$ cat src/rtl/display_scan_ctrl_pkg.sv
// rtl/display_scan_ctrl_pkg.sv - shared constants, segment table and converter FSM states
//
// Package display_pkg
//   SEG_BLANK / SEG_DASH : active-low segment patterns, bit order [0:6] = a..g
//   OVF_LIMIT            : largest value that fits four decimal digits
//   conv_state_t         : IDLE / CONV / COMMIT states of the BCD converter
//   digit_seg()          : 0..9 to active-low segment pattern; other codes go blank
package display_pkg;

    localparam logic [0:6]  SEG_BLANK = 7'b1111111;
    localparam logic [0:6]  SEG_DASH  = 7'b1111110;
    localparam logic [15:0] OVF_LIMIT = 16'd9999;

    typedef enum logic [1:0] {
        IDLE   = 2'd0,
        CONV   = 2'd1,
        COMMIT = 2'd2
    } conv_state_t;

    function automatic logic [0:6] digit_seg(input logic [3:0] d);
        logic [0:6] s;
        case (d)
            4'd0:    s = 7'b0000001;
            4'd1:    s = 7'b1001111;
            4'd2:    s = 7'b0010010;
            4'd3:    s = 7'b0000110;
            4'd4:    s = 7'b1001100;
            4'd5:    s = 7'b0100100;
            4'd6:    s = 7'b0100000;
            4'd7:    s = 7'b0001111;
            4'd8:    s = 7'b0000000;
            4'd9:    s = 7'b0001100;
            default: s = SEG_BLANK;
        endcase
        return s;
    endfunction

endpackage

$ cat src/rtl/display_scan_ctrl_if.sv
// rtl/display_scan_ctrl_if.sv - value/load/blank inputs and display pin outputs
//
// Signals
//   value [15:0] : binary value to display
//   load         : capture request for value
//   blank        : force display dark
//   seg [0:6]    : segments a..g, active-low
//   an [3:0]     : digit enables, active-low one-hot, an[0] = units
//   busy / done  : conversion in progress / one-cycle commit pulse
// Modports: master drives value/load/blank, slave (the controller) drives the rest.
interface display_scan_ctrl_if;
    logic [15:0] value;
    logic        load;
    logic        blank;
    logic [0:6]  seg;
    logic [3:0]  an;
    logic        busy;
    logic        done;

    modport master (output value, load, blank, input seg, an, busy, done);
    modport slave  (input value, load, blank, output seg, an, busy, done);
endinterface

$ cat src/rtl/display_scan_ctrl_bin2bcd_seq.sv
// rtl/display_scan_ctrl_bin2bcd_seq.sv - iterative shift-and-add-3 binary to BCD converter
//
// Ports
//   clk, rst   : clock, synchronous active-high reset
//   start      : accepted only in IDLE; captures bin
//   bin [15:0] : binary input
//   busy       : high from the capture edge until the commit edge
//   done       : high for the single cycle the FSM sits in COMMIT
//   bcd [19:0] : five BCD nibbles, valid while done is high
module bin2bcd_seq
    import display_pkg::*;
(
    input  logic        clk,
    input  logic        rst,
    input  logic        start,
    input  logic [15:0] bin,
    output logic        busy,
    output logic        done,
    output logic [19:0] bcd
);

    conv_state_t state;
    logic [3:0]  iter;
    logic [35:0] sh;     // {bcd[19:0], bin[15:0]}
    logic [19:0] adj;

    // Add 3 to every nibble >= 5 so the following shift carries into the next decade.
    always_comb begin
        adj = sh[35:16];
        for (int i = 0; i < 5; i++) begin
            if (sh[16+4*i +: 4] >= 4'd5)
                adj[4*i +: 4] = sh[16+4*i +: 4] + 4'd3;
        end
    end

    assign bcd = sh[35:16];

    always_ff @(posedge clk) begin
        if (rst) begin
            state <= IDLE;
            iter  <= 4'd0;
            sh    <= 36'd0;
            busy  <= 1'b0;
            done  <= 1'b0;
        end else begin
            case (state)
                IDLE: begin
                    done <= 1'b0;
                    if (start) begin
                        sh    <= {20'd0, bin};
                        iter  <= 4'd0;
                        busy  <= 1'b1;
                        state <= CONV;
                    end
                end
                CONV: begin
                    sh   <= {adj, sh[15:0]} << 1;
                    iter <= iter + 4'd1;
                    if (iter == 4'd15) begin
                        state <= COMMIT;
                        done  <= 1'b1;
                    end
                end
                COMMIT: begin
                    done  <= 1'b0;
                    busy  <= 1'b0;
                    state <= IDLE;
                end
                default: begin
                    done  <= 1'b0;
                    busy  <= 1'b0;
                    state <= IDLE;
                end
            endcase
        end
    end

endmodule

$ cat src/rtl/display_scan_ctrl.sv
// rtl/display_scan_ctrl.sv - 4-digit multiplexed 7-segment driver with sequential BCD conversion
//
// Parameters
//   REFRESH_DIV : cycles each digit stays enabled (>= 2)
//   LZ_SUPPRESS : 1 = blank leading zeros (digit 0 always shown)
// Ports
//   clk, rst : clock, synchronous active-high reset
//   dif      : slave side of display_scan_ctrl_if (value/load/blank in, seg/an/busy/done out)
module display_scan_ctrl
    import display_pkg::*;
#(
    parameter int REFRESH_DIV = 50000,
    parameter int LZ_SUPPRESS = 1
) (
    input  logic                 clk,
    input  logic                 rst,
    display_scan_ctrl_if.slave   dif
);

    localparam int DIV_W = (REFRESH_DIV > 2) ? $clog2(REFRESH_DIV) : 1;
    localparam logic [DIV_W-1:0] DIV_LAST = DIV_W'(REFRESH_DIV - 1);

    logic [DIV_W-1:0] div;
    logic [1:0]       idx;
    logic [3:0]       digit [4];
    logic             valid;
    logic             ovf;
    logic             ovf_pend;
    logic             cv_start;
    logic             cv_busy;
    logic             cv_done;
    logic [19:0]      cv_bcd;
    logic [3:0]       lz_blank;
    logic [0:6]       sel_seg;
    logic             unused_bcd_top;

    assign cv_start = dif.load & ~cv_busy;
    assign dif.busy = cv_busy;

    // The fifth BCD nibble only matters for overflow, which is judged from the captured value.
    assign unused_bcd_top = &{1'b0, cv_bcd[19:16]};

    bin2bcd_seq u_conv (
        .clk   (clk),
        .rst   (rst),
        .start (cv_start),
        .bin   (dif.value),
        .busy  (cv_busy),
        .done  (cv_done),
        .bcd   (cv_bcd)
    );

    // A digit is a leading zero when it and every digit above it are zero; digit 0 never is.
    always_comb begin
        lz_blank    = 4'b0000;
        lz_blank[3] = (digit[3] == 4'd0);
        lz_blank[2] = lz_blank[3] && (digit[2] == 4'd0);
        lz_blank[1] = lz_blank[2] && (digit[1] == 4'd0);
    end

    always_comb begin
        sel_seg = digit_seg(digit[idx]);
        if (ovf)
            sel_seg = SEG_DASH;
        else if ((LZ_SUPPRESS != 0) && lz_blank[idx])
            sel_seg = SEG_BLANK;
    end

    always_ff @(posedge clk) begin
        if (rst) begin
            div      <= '0;
            idx      <= 2'd0;
            for (int i = 0; i < 4; i++) digit[i] <= 4'd0;
            valid    <= 1'b0;
            ovf      <= 1'b0;
            ovf_pend <= 1'b0;
            dif.seg  <= SEG_BLANK;
            dif.an   <= 4'b1111;
            dif.done <= 1'b0;
        end else begin
            if (div == DIV_LAST) begin
                div <= '0;
                idx <= idx + 2'd1;
            end else begin
                div <= div + 1'b1;
            end

            if (cv_start)
                ovf_pend <= (dif.value > OVF_LIMIT);

            dif.done <= cv_done;
            if (cv_done) begin
                for (int i = 0; i < 4; i++) digit[i] <= cv_bcd[4*i +: 4];
                ovf   <= ovf_pend;
                valid <= 1'b1;
            end

            // an and seg come from the same index on the same edge, so no ghosting.
            if (dif.blank || !valid) begin
                dif.an  <= 4'b1111;
                dif.seg <= SEG_BLANK;
            end else begin
                dif.an  <= ~(4'b0001 << idx);
                dif.seg <= sel_seg;
            end
        end
    end

endmodule

$ cat src/flat_wrapper.sv
// flat-port wrapper written by rule: the top's interface ports become plain ports
module display_scan_ctrl_flat import display_pkg::*;
#(
    parameter int REFRESH_DIV = 50000,
    parameter int LZ_SUPPRESS = 1
)
  (clk, rst, dif_value, dif_load, dif_blank, dif_seg, dif_an, dif_busy, dif_done);
  display_scan_ctrl_if dif_i ();
  input  logic clk;
  input  logic rst;
  input wire logic [$bits(dif_i.value)-1:0] dif_value;
  input wire logic [$bits(dif_i.load)-1:0] dif_load;
  input wire logic [$bits(dif_i.blank)-1:0] dif_blank;
  output wire logic [$bits(dif_i.seg)-1:0] dif_seg;
  output wire logic [$bits(dif_i.an)-1:0] dif_an;
  output wire logic [$bits(dif_i.busy)-1:0] dif_busy;
  output wire logic [$bits(dif_i.done)-1:0] dif_done;
  assign dif_i.value = dif_value;
  assign dif_i.load = dif_load;
  assign dif_i.blank = dif_blank;
  assign dif_seg = dif_i.seg;
  assign dif_an = dif_i.an;
  assign dif_busy = dif_i.busy;
  assign dif_done = dif_i.done;
  display_scan_ctrl #(.REFRESH_DIV(REFRESH_DIV), .LZ_SUPPRESS(LZ_SUPPRESS)) u_core (.clk(clk), .rst(rst), .dif(dif_i));
endmodule
$ cat config.mk
export PLATFORM = asap7
export DESIGN_NAME = display_scan_ctrl_flat
export DESIGN_NICKNAME = d
export VERILOG_FILES = /design/src/rtl/display_scan_ctrl_pkg.sv /design/src/rtl/display_scan_ctrl_if.sv /design/src/rtl/display_scan_ctrl_bin2bcd_seq.sv /design/src/rtl/display_scan_ctrl.sv /design/src/flat_wrapper.sv
export SDC_FILE = /design/constraint.sdc
export NUM_CORES = 1
export LEC_CHECK = 0
export BUFFER_PORTS_ARGS = -buffer_cell BUFx2_ASAP7_75t_R
export CAP_MARGIN = 20
export CORE_MARGIN = 2.5
export CORE_UTILIZATION = 30
export CORNER = TC
export CTS_BUF_LIST = BUFx4_ASAP7_75t_R BUFx8_ASAP7_75t_R BUFx16f_ASAP7_75t_R
export DETAILED_ROUTE_END_ITERATION = 6
export MAX_ROUTING_LAYER = M5
export PLACE_DENSITY_LB_ADDON = 0.2
export SYNTH_ARGS = -nofsm -noshare
export SYNTH_HDL_FRONTEND = slang
export SYNTH_HIERARCHICAL = 1
export SYNTH_MINIMUM_KEEP_SIZE = 0
export SYNTH_SLANG_ARGS = --single-unit
$ cat constraint.sdc
# times in ps, capacitances in fF
create_clock -name clk -period 600 [get_ports clk]
set_clock_uncertainty 5 [all_clocks]
set_input_delay 90 -clock clk [delete_from_list [all_inputs] [get_ports clk]]
set_output_delay 90 -clock clk [all_outputs]
set_load 3 [all_outputs]
==> results of run 1 <==
layout by cell type (no fill, tap or decap), types with 16 or more instances in the layout:
cell type and n:
BUFx2 32, OR3x1 17, AND3x1 17, OA211x2 25, NAND2x1 52, AND2x2 25, OA21x2 25, AO21x1 16
INVx1 46, DFFHQNx1 91
flip-flops by register name, summed over array words and instances (netlist names), named ones only:
register and flops:
u_core/u_conv/busy 1, u_core/ovf 1, u_core/u_conv/state 2, u_core/ovf_pend 1, u_core/dif.seg 7, u_core/u_conv/sh 32
u_core/u_conv/iter 4, u_core/dif.done 1, u_core/u_conv/done 1, u_core/dif.an 4, u_core/digit 16, u_core/idx 2
u_core/valid 1, u_core/div 16
per-layer routing:
metal / track usage / up-vias
M7: - / -
M6: - / 0
M5: 0.00901 / 0
M4: 0.0203 / 13
M3: 0.0626 / 140
M2: 0.0811 / 2209
M1: - / 1685
per-stage QoR:
stage                     hold slack [ps]  cells  power, mW
after floorplan                      44.2    481      0.222
after global placement               47.0    582      0.225
after detailed placement             48.6    582      0.226
after CTS                            43.2    598      0.335
after global routing                 41.4    598      0.342
final                                45.5    598      0.332
power groups by stage:
stage | Clock (mW) | Combinational, mW | Sequential (mW)
3_5_place_dp | 0 | 0.0290 | 0.197
3_3_place_gp | 0 | 0.0288 | 0.197
5_1_grt | 0.123 | 0.0304 | 0.189
2_1_floorplan | 0 | 0.0264 | 0.196
6_report | 0.115 | 0.0287 | 0.189
4_1_cts | 0.117 | 0.0290 | 0.189
worst paths after layout:
| check | from | to | slack [ps] |
|---|---|---|---|
| max | u_core/u_conv/busy$_SDFFE_PP0P_ | u_core/u_conv/iter[3]$_SDFFE_PP0P_ | 276 |
| min | dif_value[13] | u_core/u_conv/sh[13]$_SDFFE_PP0P_ | 45 |
| max reg2reg | u_core/u_conv/busy$_SDFFE_PP0P_ | u_core/u_conv/iter[3]$_SDFFE_PP0P_ | 276 |
| min reg2reg | u_core/valid$_SDFFE_PP0P_ | u_core/valid$_SDFFE_PP0P_ | 49 |
worst max-delay path, cell delays in order, from the launching register on:
cell and delay [ps]:
DFFHQNx1 51, INVx1 17, INVx1 12, NAND2x1 13
INVx1 25, OAI21x1 106, AO22x1 53, AO22x1 25
area by class of cell:
class	count	area [sq um]
tap	108	3.15
fill	973	146
timing repair buffer	32	2.33
sequential	91	26.5
multi-input combinational	300	33.9
clock inverter	3	0.204
inverter	51	2.36
clock buffer	13	1.69
==> results_dict.tcl, run 1 <==
set metrics [dict create \
    timing.final.crit_share 0.539 \
    viasPerCell 6.77 \
    clk_latency_ps 66 \
    wl_m2_um 519 \
    clkSinkCount 91 \
    max-clock-path-buffers 2 \
    outcome "completed" \
    grt_overflow_total 0 \
    m4_length_um 97 \
    power_frac_comb 0.086 \
    top_layer "M5" \
    slew_headroom 0.166 \
    cts.reportedPaths.clkPinSlew_ps 29 \
    grt_max_degree 34 \
    insertedDiodeCount 0 \
    rows 54 \
    finalHoldViolCount 0 \
    wl_um 1150 \
    area_growth_pct 6.20 \
    path_max_fanout 29 \
    wl_per_cell_um 1.92 \
    post-place-ws_ps 224 \
    power_density_nw_per_um2 4730 \
    rr_worst_depth 7 \
    drc 0 \
    finalSetupTns_ps 0 \
    dr_wl_m3_um 504 \
    io-pin-count 33 \
    yosys_warnings 34 \
    crit_arrival_ps 374 \
    whs_path_depth 3 \
    syn_inst 481 \
    via_count 4047 \
    place_area_sq_um 68.3 \
    mappedNetlistNets 501 \
    drv_slew 0 \
    path_class "reg -> reg" \
    worstMarginPinSlew_ps 267 \
    first_iter_violations 127 \
    ir_drop_mv 1.37 \
    final_nets 505 \
    cts_hold_buffers 0 \
    port_buffers 32 \
    numCtsBuffers 9 \
    coreArea_sq_um 216 \
    p_sw_frac 0.243 \
    max_clock_freq_mhz 3090 \
    cts-resized-gates 0 \
    routabilityCongestion 0.576 \
    p_clk_frac 0.345 \
    cts_root_buf "BUFx4" \
    die_area_sq_um 394 \
    cts_tree "done" \
    rsz0062_at_grt "false" \
    grt_pass1_vias 3727 \
    h-tree-depth 3 \
    grt_first_pass_wirelength_um 1810 \
    syn-cell-area_sq_um 66.1 \
    utilization 0.325 \
    intPower_uw 251 \
    initial_core_util 0.306 \
    syn_area_per_cell_sq_um 0.137 \
    setup_viol 0 \
    hpwlAfterDp_um 826 \
    final.setup.worst_slack_ps 276 \
    maxCapViolations 0 \
    cp-end-kind "flip-flop" \
    critPathLaunchType "flip-flop" \
    p_switching_uw 80.9 \
    drt_pass1_iterations 4 \
    seqPwrFrac 0.569 \
    detail-route-antenna-nets 0 \
    post-cts-setup-buffers 0 \
    layout-drive-gt1-share 0.343 \
    die_h_um 19.8 \
    hp-class "in -> reg" \
    grt.total_usage 0.0459 \
    fp.dieW_um 19.8 \
    p_leak_nw 63.3 \
    final_area_sq_um 70.2 \
    min_period_ps 324 \
    cp_data_required_time_ps 650 \
]
Power figures use the tool's default switching activity.
==> run 2, diff against run 1 <==
--- a/config.mk
+++ b/config.mk
@@ -5,6 +5,7 @@
 export SDC_FILE = /design/constraint.sdc
 export NUM_CORES = 1
 export LEC_CHECK = 0
+export ABC_AREA = 1
 export BUFFER_PORTS_ARGS = -buffer_cell BUFx2_ASAP7_75t_R
 export CAP_MARGIN = 20
 export CORE_MARGIN = 2.5
==> constraint.sdc (replaced) <==
# times in ps, capacitances in fF
create_clock -name clk -period 300 [get_ports clk]
set_clock_uncertainty 5 [all_clocks]
set_input_delay 45 -clock clk [delete_from_list [all_inputs] [get_ports clk]]
set_output_delay 45 -clock clk [all_outputs]
set_load 3 [all_outputs]
==> run 2 against run 1 <==
  * Critical path depth grew 2
  * Area after synthesis rose by 11%
  * Routed wire length is 1.8% higher
  * Final cell count increased by 18%
  * Critical path type unchanged
  * Critical endpoint is now u_core/dif.seg[1]$_SDFF_PP1_
==> results_dict.tcl, run 2 <==
set metrics [dict create \
    outcome "completed" \
    clk_latency_ps 66 \
    crit_top_cell "NOR2x2" \
    rsz0062_at_grt "false" \
    grt_overflow_total 0 \
    port_buffers 32 \
    timing.final.crit_share 0.904 \
    clkSinkCount 91 \
    cp_cell_sequence "BUFx3, INVx11, NOR2x2, NOR2x2, NOR2x2, NOR2x2, NOR2x2, NOR2x2, NAND2x2" \
    max_clock_freq_mhz 3690 \
    cp_data_required_time_ps 348 \
    yosys_warnings 34 \
    min_period_ps 271 \
    post-cts-setup-buffers 0 \
    post-place-ws_ps 25.9 \
    drc 0 \
    cts_tree "done" \
    power_density_nw_per_um2 8780 \
    wl_um 1170 \
    critPathTopFamily "simple AND/OR/NAND/NOR gates" \
    hpwlAfterDp_um 886 \
    syn_area_per_cell_sq_um 0.128 \
    layout.cells.non_filler 708 \
    path_class "reg -> reg" \
    max_stage_delay_ps 54 \
    drv_slew 0 \
    reg_top3 "u_core/u_conv/sh (32), u_core/digit (16), u_core/div (16)" \
    final_area_sq_um 78.1 \
    final.setup.worst_slack_ps 28.9 \
    dp_cells 675 \
    final_common_cell "DFFHQNx1" \
    setup_viol 0 \
    worstMarginPinSlew_ps 120 \
    initial_core_util 0.306 \
    area_growth_pct 6.39 \
    slew_headroom 0.624 \
    via_count 4193 \
    critPathLaunchType "flip-flop" \
    path_max_fanout 9 \
    finalHoldViolCount 0 \
    max-clock-path-buffers 2 \
    cts_root_buf "BUFx4" \
    finalSetupTns_ps 0 \
    first_iter_violations 48 \
    io-pin-count 33 \
    syn_inst 573 \
    grt.total_usage 0.0449 \
    crit_arrival_ps 319 \
    viasPerCell 5.92 \
    grt_pass1_vias 4166 \
    cp-end-kind "flip-flop" \
    slowest_stage "DFFHQNx1" \
    maxCapViolations 0 \
    h-tree-depth 3 \
    final_nets 609 \
    p_leak_nw 68.0 \
    cp_num_buf_inv 2 \
    die_h_um 20.6 \
    insertedDiodeCount 0 \
    syn-cell-area_sq_um 73.5 \
    regMostFlops "u_core/u_conv/sh" \
    grt_max_degree 44 \
    numCtsBuffers 9 \
    routabilityCongestion 0.549 \
    ir_drop_mv 2.11 \
    drt_pass1_iterations 4 \
    coreArea_sq_um 240 \
    layout_common_cells "DFFHQNx1 (91), INVx1 (76), AOI21x1 (59)" \
    cts.reportedPaths.clkPinSlew_ps 28 \
    fp.dieW_um 20.6 \
    largest_reg_flops 32 \
    place_area_sq_um 75.1 \
    layout-drive-gt1-share 0.268 \
    detail-route-antenna-nets 0 \
    wl_per_cell_um 1.65 \
    mappedNetlistNets 593 \
    die_area_sq_um 426 \
    hp-class "in -> reg" \
    grt_first_pass_wirelength_um 1970 \
    rows 57 \
]
run 2: cell types whose count changed in the layout (fill, tap and decap cells not counted), moves of 12 or more:
cell / delta
AOI21x1: +54
NOR2x1: +33
INVx1: +30
OA211x2: -25
NOR2x2: +24
BUFx2: +17
OAI21x1: +17
AO22x1: +15
AOI221x1: -15
AO32x1: -12
run 2: metal layers:
metal / GRT usage / share of wire / wire (um) / up-vias
M4: 0.0178 / 0.062 / 72 / 20
M1: - / - / - / 1844
M6: - / 0 / 0 / 0
M2: 0.0793 / 0.47 / 548 / 2233
M5: 0.00730 / 0.020 / 23 / 0
M7: - / 0 / 0 / -
M3: 0.0639 / 0.45 / 522 / 96
run 2: report_power, final:
part / internal [mW] / leakage, nW / switching, mW
clock: 0.0981 / 2.19 / 0.123
sequential: 0.371 / 20.0 / 0.00727
combinational: 0.0367 / 45.8 / 0.0503
run 2: what timing repair did:
action / CTS / global route
resized for setup: 0 / 0
endpoints found under the hold margin: 16 / 0
hold buffers: 17 / 0
setup endpoints to repair: 0 / 0
run 2: layout make-up:
class                      instances  area [sq um]
tap                              114          3.32
fill                            1155           162
timing repair buffer              56          4.18
clock buffer                      13          1.55
multi-input combinational        348          38.3
inverter                          83          3.99
sequential                        91          26.5
clock inverter                     3         0.248
run 2: tightest hold or removal path: stages:
cell and delay, ps:
BUFx2 22, AO21x1 20, AOI21x1 8
run 2: final timing paths:
| path | start | end | slack, ps | depth (start not counted) |
|---|---|---|---|---|
| setup / recovery | flip-flop | u_core/dif.seg[1]$_SDFF_PP1_ | 29 | 9 |
| hold / removal | rst | u_core/u_conv/sh[1]$_SDFFE_PP0P_ | 8 | 3 |
| setup reg to reg | flip-flop | u_core/dif.seg[1]$_SDFF_PP1_ | 29 | 9 |
| hold reg to reg | u_core/ovf$_SDFFE_PP0P_ | u_core/dif.seg[6]$_SDFF_PP1_ | 52 | 2 |
run 2: through the flow:
stage | hold slack [ps] | power, mW | util
after global placement | 54.5 | 0.478 | 0.313
after global routing | 5.70 | 0.709 | 0.325
final | 7.94 | 0.686 | 0.325
after floorplan | 42.4 | 0.471 | -
after detailed placement | 54.6 | 0.478 | 0.313
after CTS | 7.22 | 0.695 | 0.325
==> run 3, diff against run 2 <==
--- a/config.mk
+++ b/config.mk
@@ -17,6 +17,4 @@
 export PLACE_DENSITY_LB_ADDON = 0.2
 export SYNTH_ARGS = -nofsm -noshare
 export SYNTH_HDL_FRONTEND = slang
-export SYNTH_HIERARCHICAL = 1
-export SYNTH_MINIMUM_KEEP_SIZE = 0
 export SYNTH_SLANG_ARGS = --single-unit
==> run 3 against run 2 <==
  * First-iteration DRC count increased by 44%
  * Clock power is 6% higher
  * Non-clock buffer count fell by 13
  * Final cell count down 7.3%
  * Worst hold slack worse by 2.3 ps
  * Die area is 8.2% lower
  * Register-to-register slack better by 5 ps
  * Via count down 4.6%
  * Critical path depth decreased by 3
  * Global-route usage grew 0.080 points
==> results_dict.tcl, run 3 <==
set metrics [dict create \
    grt_max_degree 20 \
    path_max_fanout 8 \
    ys_top_cells_by_area "DFFHQNx1 (40%), INVx1 (6.0%), AO21x1 (5.5%), AOI21x1 (5.0%), NAND2x1 (4.7%)" \
    worstMarginPinSlew_ps 99.6 \
    fp.dieW_um 19.8 \
    via_count 4000 \
    crit_top_cell "NOR2x2" \
    initial_core_util 0.305 \
    crit_arrival_ps 316 \
    p_leak_nw 64.8 \
    wl_um 1100 \
    grt_first_pass_wirelength_um 1800 \
    layout_common_cells "DFFHQNx1 (91), INVx1 (90), AO21x1 (41)" \
    ys_seq_area_frac 0.405 \
    maxCapViolations 0 \
    layout-drive-gt1-share 0.255 \
    cts_root_buf "BUFx4" \
    synth_seq_cells 91 \
    ff2ff_setup_slack_ps 34 \
    drv_slew 0 \
    dp_cells 639 \
    ir_drop_mv 2.37 \
    slowest_stage "DFFHQNx1" \
    cts_tree "done" \
    cts-resized-gates 0 \
    critPathTopFamily "simple AND/OR/NAND/NOR gates" \
    numCtsBuffers 9 \
    final_nets 563 \
    syn-cell-area_sq_um 65.5 \
    syn_area_per_cell_sq_um 0.130 \
    layout.cells.non_filler 656 \
    final_common_cell "DFFHQNx1" \
    critPathLaunchType "flip-flop" \
    max_clock_freq_mhz 3760 \
    path_class "reg -> reg" \
    port_buffers 32 \
    yosysUniqueCellTypes 33 \
    area_growth_pct 10.7 \
    viasPerCell 6.10 \
    hold_ws_ps 5.68 \
    clkSinkCount 91 \
    first_iter_violations 69 \
    cp_data_required_time_ps 350 \
    mappedNetlistNets 525 \
    rsz0062_at_grt "false" \
    detail-route-antenna-nets 0 \
    power_frac_comb 0.100 \
    crit_path_end "u_core.div[12]$_SDFF_PP0_" \
    p_sw_frac 0.265 \
    rr_worst_depth 6 \
    hp-class "in -> reg" \
    ys.flop_type "DFFHQNx1" \
    p_switching_uw 179 \
    yosysMostFrequentCell "DFFHQNx1" \
    insertedDiodeCount 0 \
    cts.reportedPaths.clkPinSlew_ps 31 \
    syn_inst 505 \
    crit_start "u_core.div[0]$_SDFF_PP0_" \
    r2r-start "u_core.div[0]$_SDFF_PP0_" \
    max-clock-path-buffers 2 \
    intPower_uw 498 \
    die_area_sq_um 391 \
    crit_cells 6 \
    seqPwrFrac 0.555 \
    slew_headroom 0.689 \
    outcome "completed" \
    io-pin-count 33 \
    routabilityCongestion 0.564 \
    cp-end-kind "flip-flop" \
    rr_endpoint "u_core.div[12]$_SDFF_PP0_" \
    hpwlAfterDp_um 851 \
    drc 0 \
    grt_overflow_total 0 \
    die_h_um 19.8 \
    grt_pass1_vias 3829 \
    synth_top_area_cell "DFFHQNx1" \
    p_clk_frac 0.345 \
    drt_pass1_iterations 3 \
    wl_per_cell_um 1.67 \
    yosys_warnings 1 \
    finalHoldViolCount 0 \
    synth_top_area_frac 0.405 \
    clk_latency_ps 67 \
    rows 54 \
    max_stage_delay_ps 68 \
    cp_cell_sequence "NOR2x2, NAND3x1, NOR2x2, NAND2x1, XNOR2x2, NOR2x2" \
    reg_top3 "u_core.u_conv.sh (32), u_core.digit (16), u_core.div (16)" \
    synthArstFlopShare 0 \
    power_density_nw_per_um2 9340 \
    setup_viol 0 \
    finalSetupTns_ps 0 \
    h-tree-depth 3 \
    grt.total_usage 0.0457 \
    cp_num_buf_inv 0 \
    timing.final.crit_share 0.886 \
    yosys-top-cells-count "DFFHQNx1 (91), INVx1 (90), AO21x1 (41)" \
    largest_reg_flops 32 \
    regMostFlops "u_core.u_conv.sh" \
    min_period_ps 266 \
    coreArea_sq_um 215 \
]
-- run 3: per-layer routing --
layer	vias up	GRT usage	wire length (um)
M1	1730	-	-
M2	2148	0.0816	505
M3	97	0.0634	490
M4	25	0.0143	59
M5	0	0.0128	40
M6	0	-	0
M7	-	-	0
-- run 3: how the worst min path moves through the flow --
stage,start,end,slack (ps),cells past startpoint
2_1_floorplan,u_core.u_conv.sh[15]$_SDFFE_PP0P_,u_core.u_conv.sh[16]$_SDFFE_PP0P_,46,1
3_3_place_gp,u_core.u_conv.sh[15]$_SDFFE_PP0P_,u_core.u_conv.sh[16]$_SDFFE_PP0P_,49,1
3_5_place_dp,u_core.u_conv.sh[15]$_SDFFE_PP0P_,u_core.u_conv.sh[16]$_SDFFE_PP0P_,49,1
4_1_cts,dif_load,u_core.u_conv.busy$_SDFFE_PP0P_,2,3
5_1_grt,dif_load,u_core.u_conv.busy$_SDFFE_PP0P_,0.5,3
6_report,dif_load,u_core.u_conv.busy$_SDFFE_PP0P_,6,3
-- run 3: timing repair --
item | in CTS | in global routing
hold endpoints to repair | 1 | 0
setup buffers | 0 | 0
hold buffers | 1 | 0
setup endpoints to repair | 0 | 0
-- run 3: cell type report --
class	count	area, sq um
Timing Repair Buffer	43	3.34
Clock inverter	5	0.714
Clock buffer	11	1.41
Tap cell	108	3.15
Multi-Input combinational cell	300	32.8
Sequential cell	91	26.5
Inverter	98	4.62
Fill cell	1017	142
-- run 3: cells by family (layout without fill, tap and decap cells) --
family / Yosys count / after routing / share of synthesized area
buf+inv: 114 / 157 / 0.0950
flops: 91 / 91 / 0.405
compound gates: 159 / 159 / 0.272
simple gates: 131 / 131 / 0.203
xor+xnor: 10 / 10 / 0.0245
-- run 3: power groups by stage --
stage                     Clock [mW]  Combinational [mW]  Sequential [mW]
after floorplan                    0              0.0578            0.391
after CTS                      0.240              0.0687            0.376
after global placement             0              0.0682            0.392
after detailed placement           0              0.0684            0.392
after global routing           0.252              0.0718            0.376
final                          0.234              0.0680            0.376
-- run 3: stage by stage --
stage	utilization	worst slack, ps	instance area (sq um)	power [mW]
after global routing	0.338	23.3	72.6	0.700
final	0.338	34.2	72.6	0.678
after detailed placement	0.327	34.3	70.3	0.460
after global placement	0.327	38.6	70.3	0.460
after floorplan	-	49.7	65.5	0.449
after CTS	0.338	33.0	72.6	0.685
-- run 3: worst reg2reg max path: stages, from the launching register on --
cell and delay (ps):
DFFHQNx1 68, NOR2x2 30, NAND3x1 37, NOR2x2 32, NAND2x1 30, XNOR2x2 43
NOR2x2 10
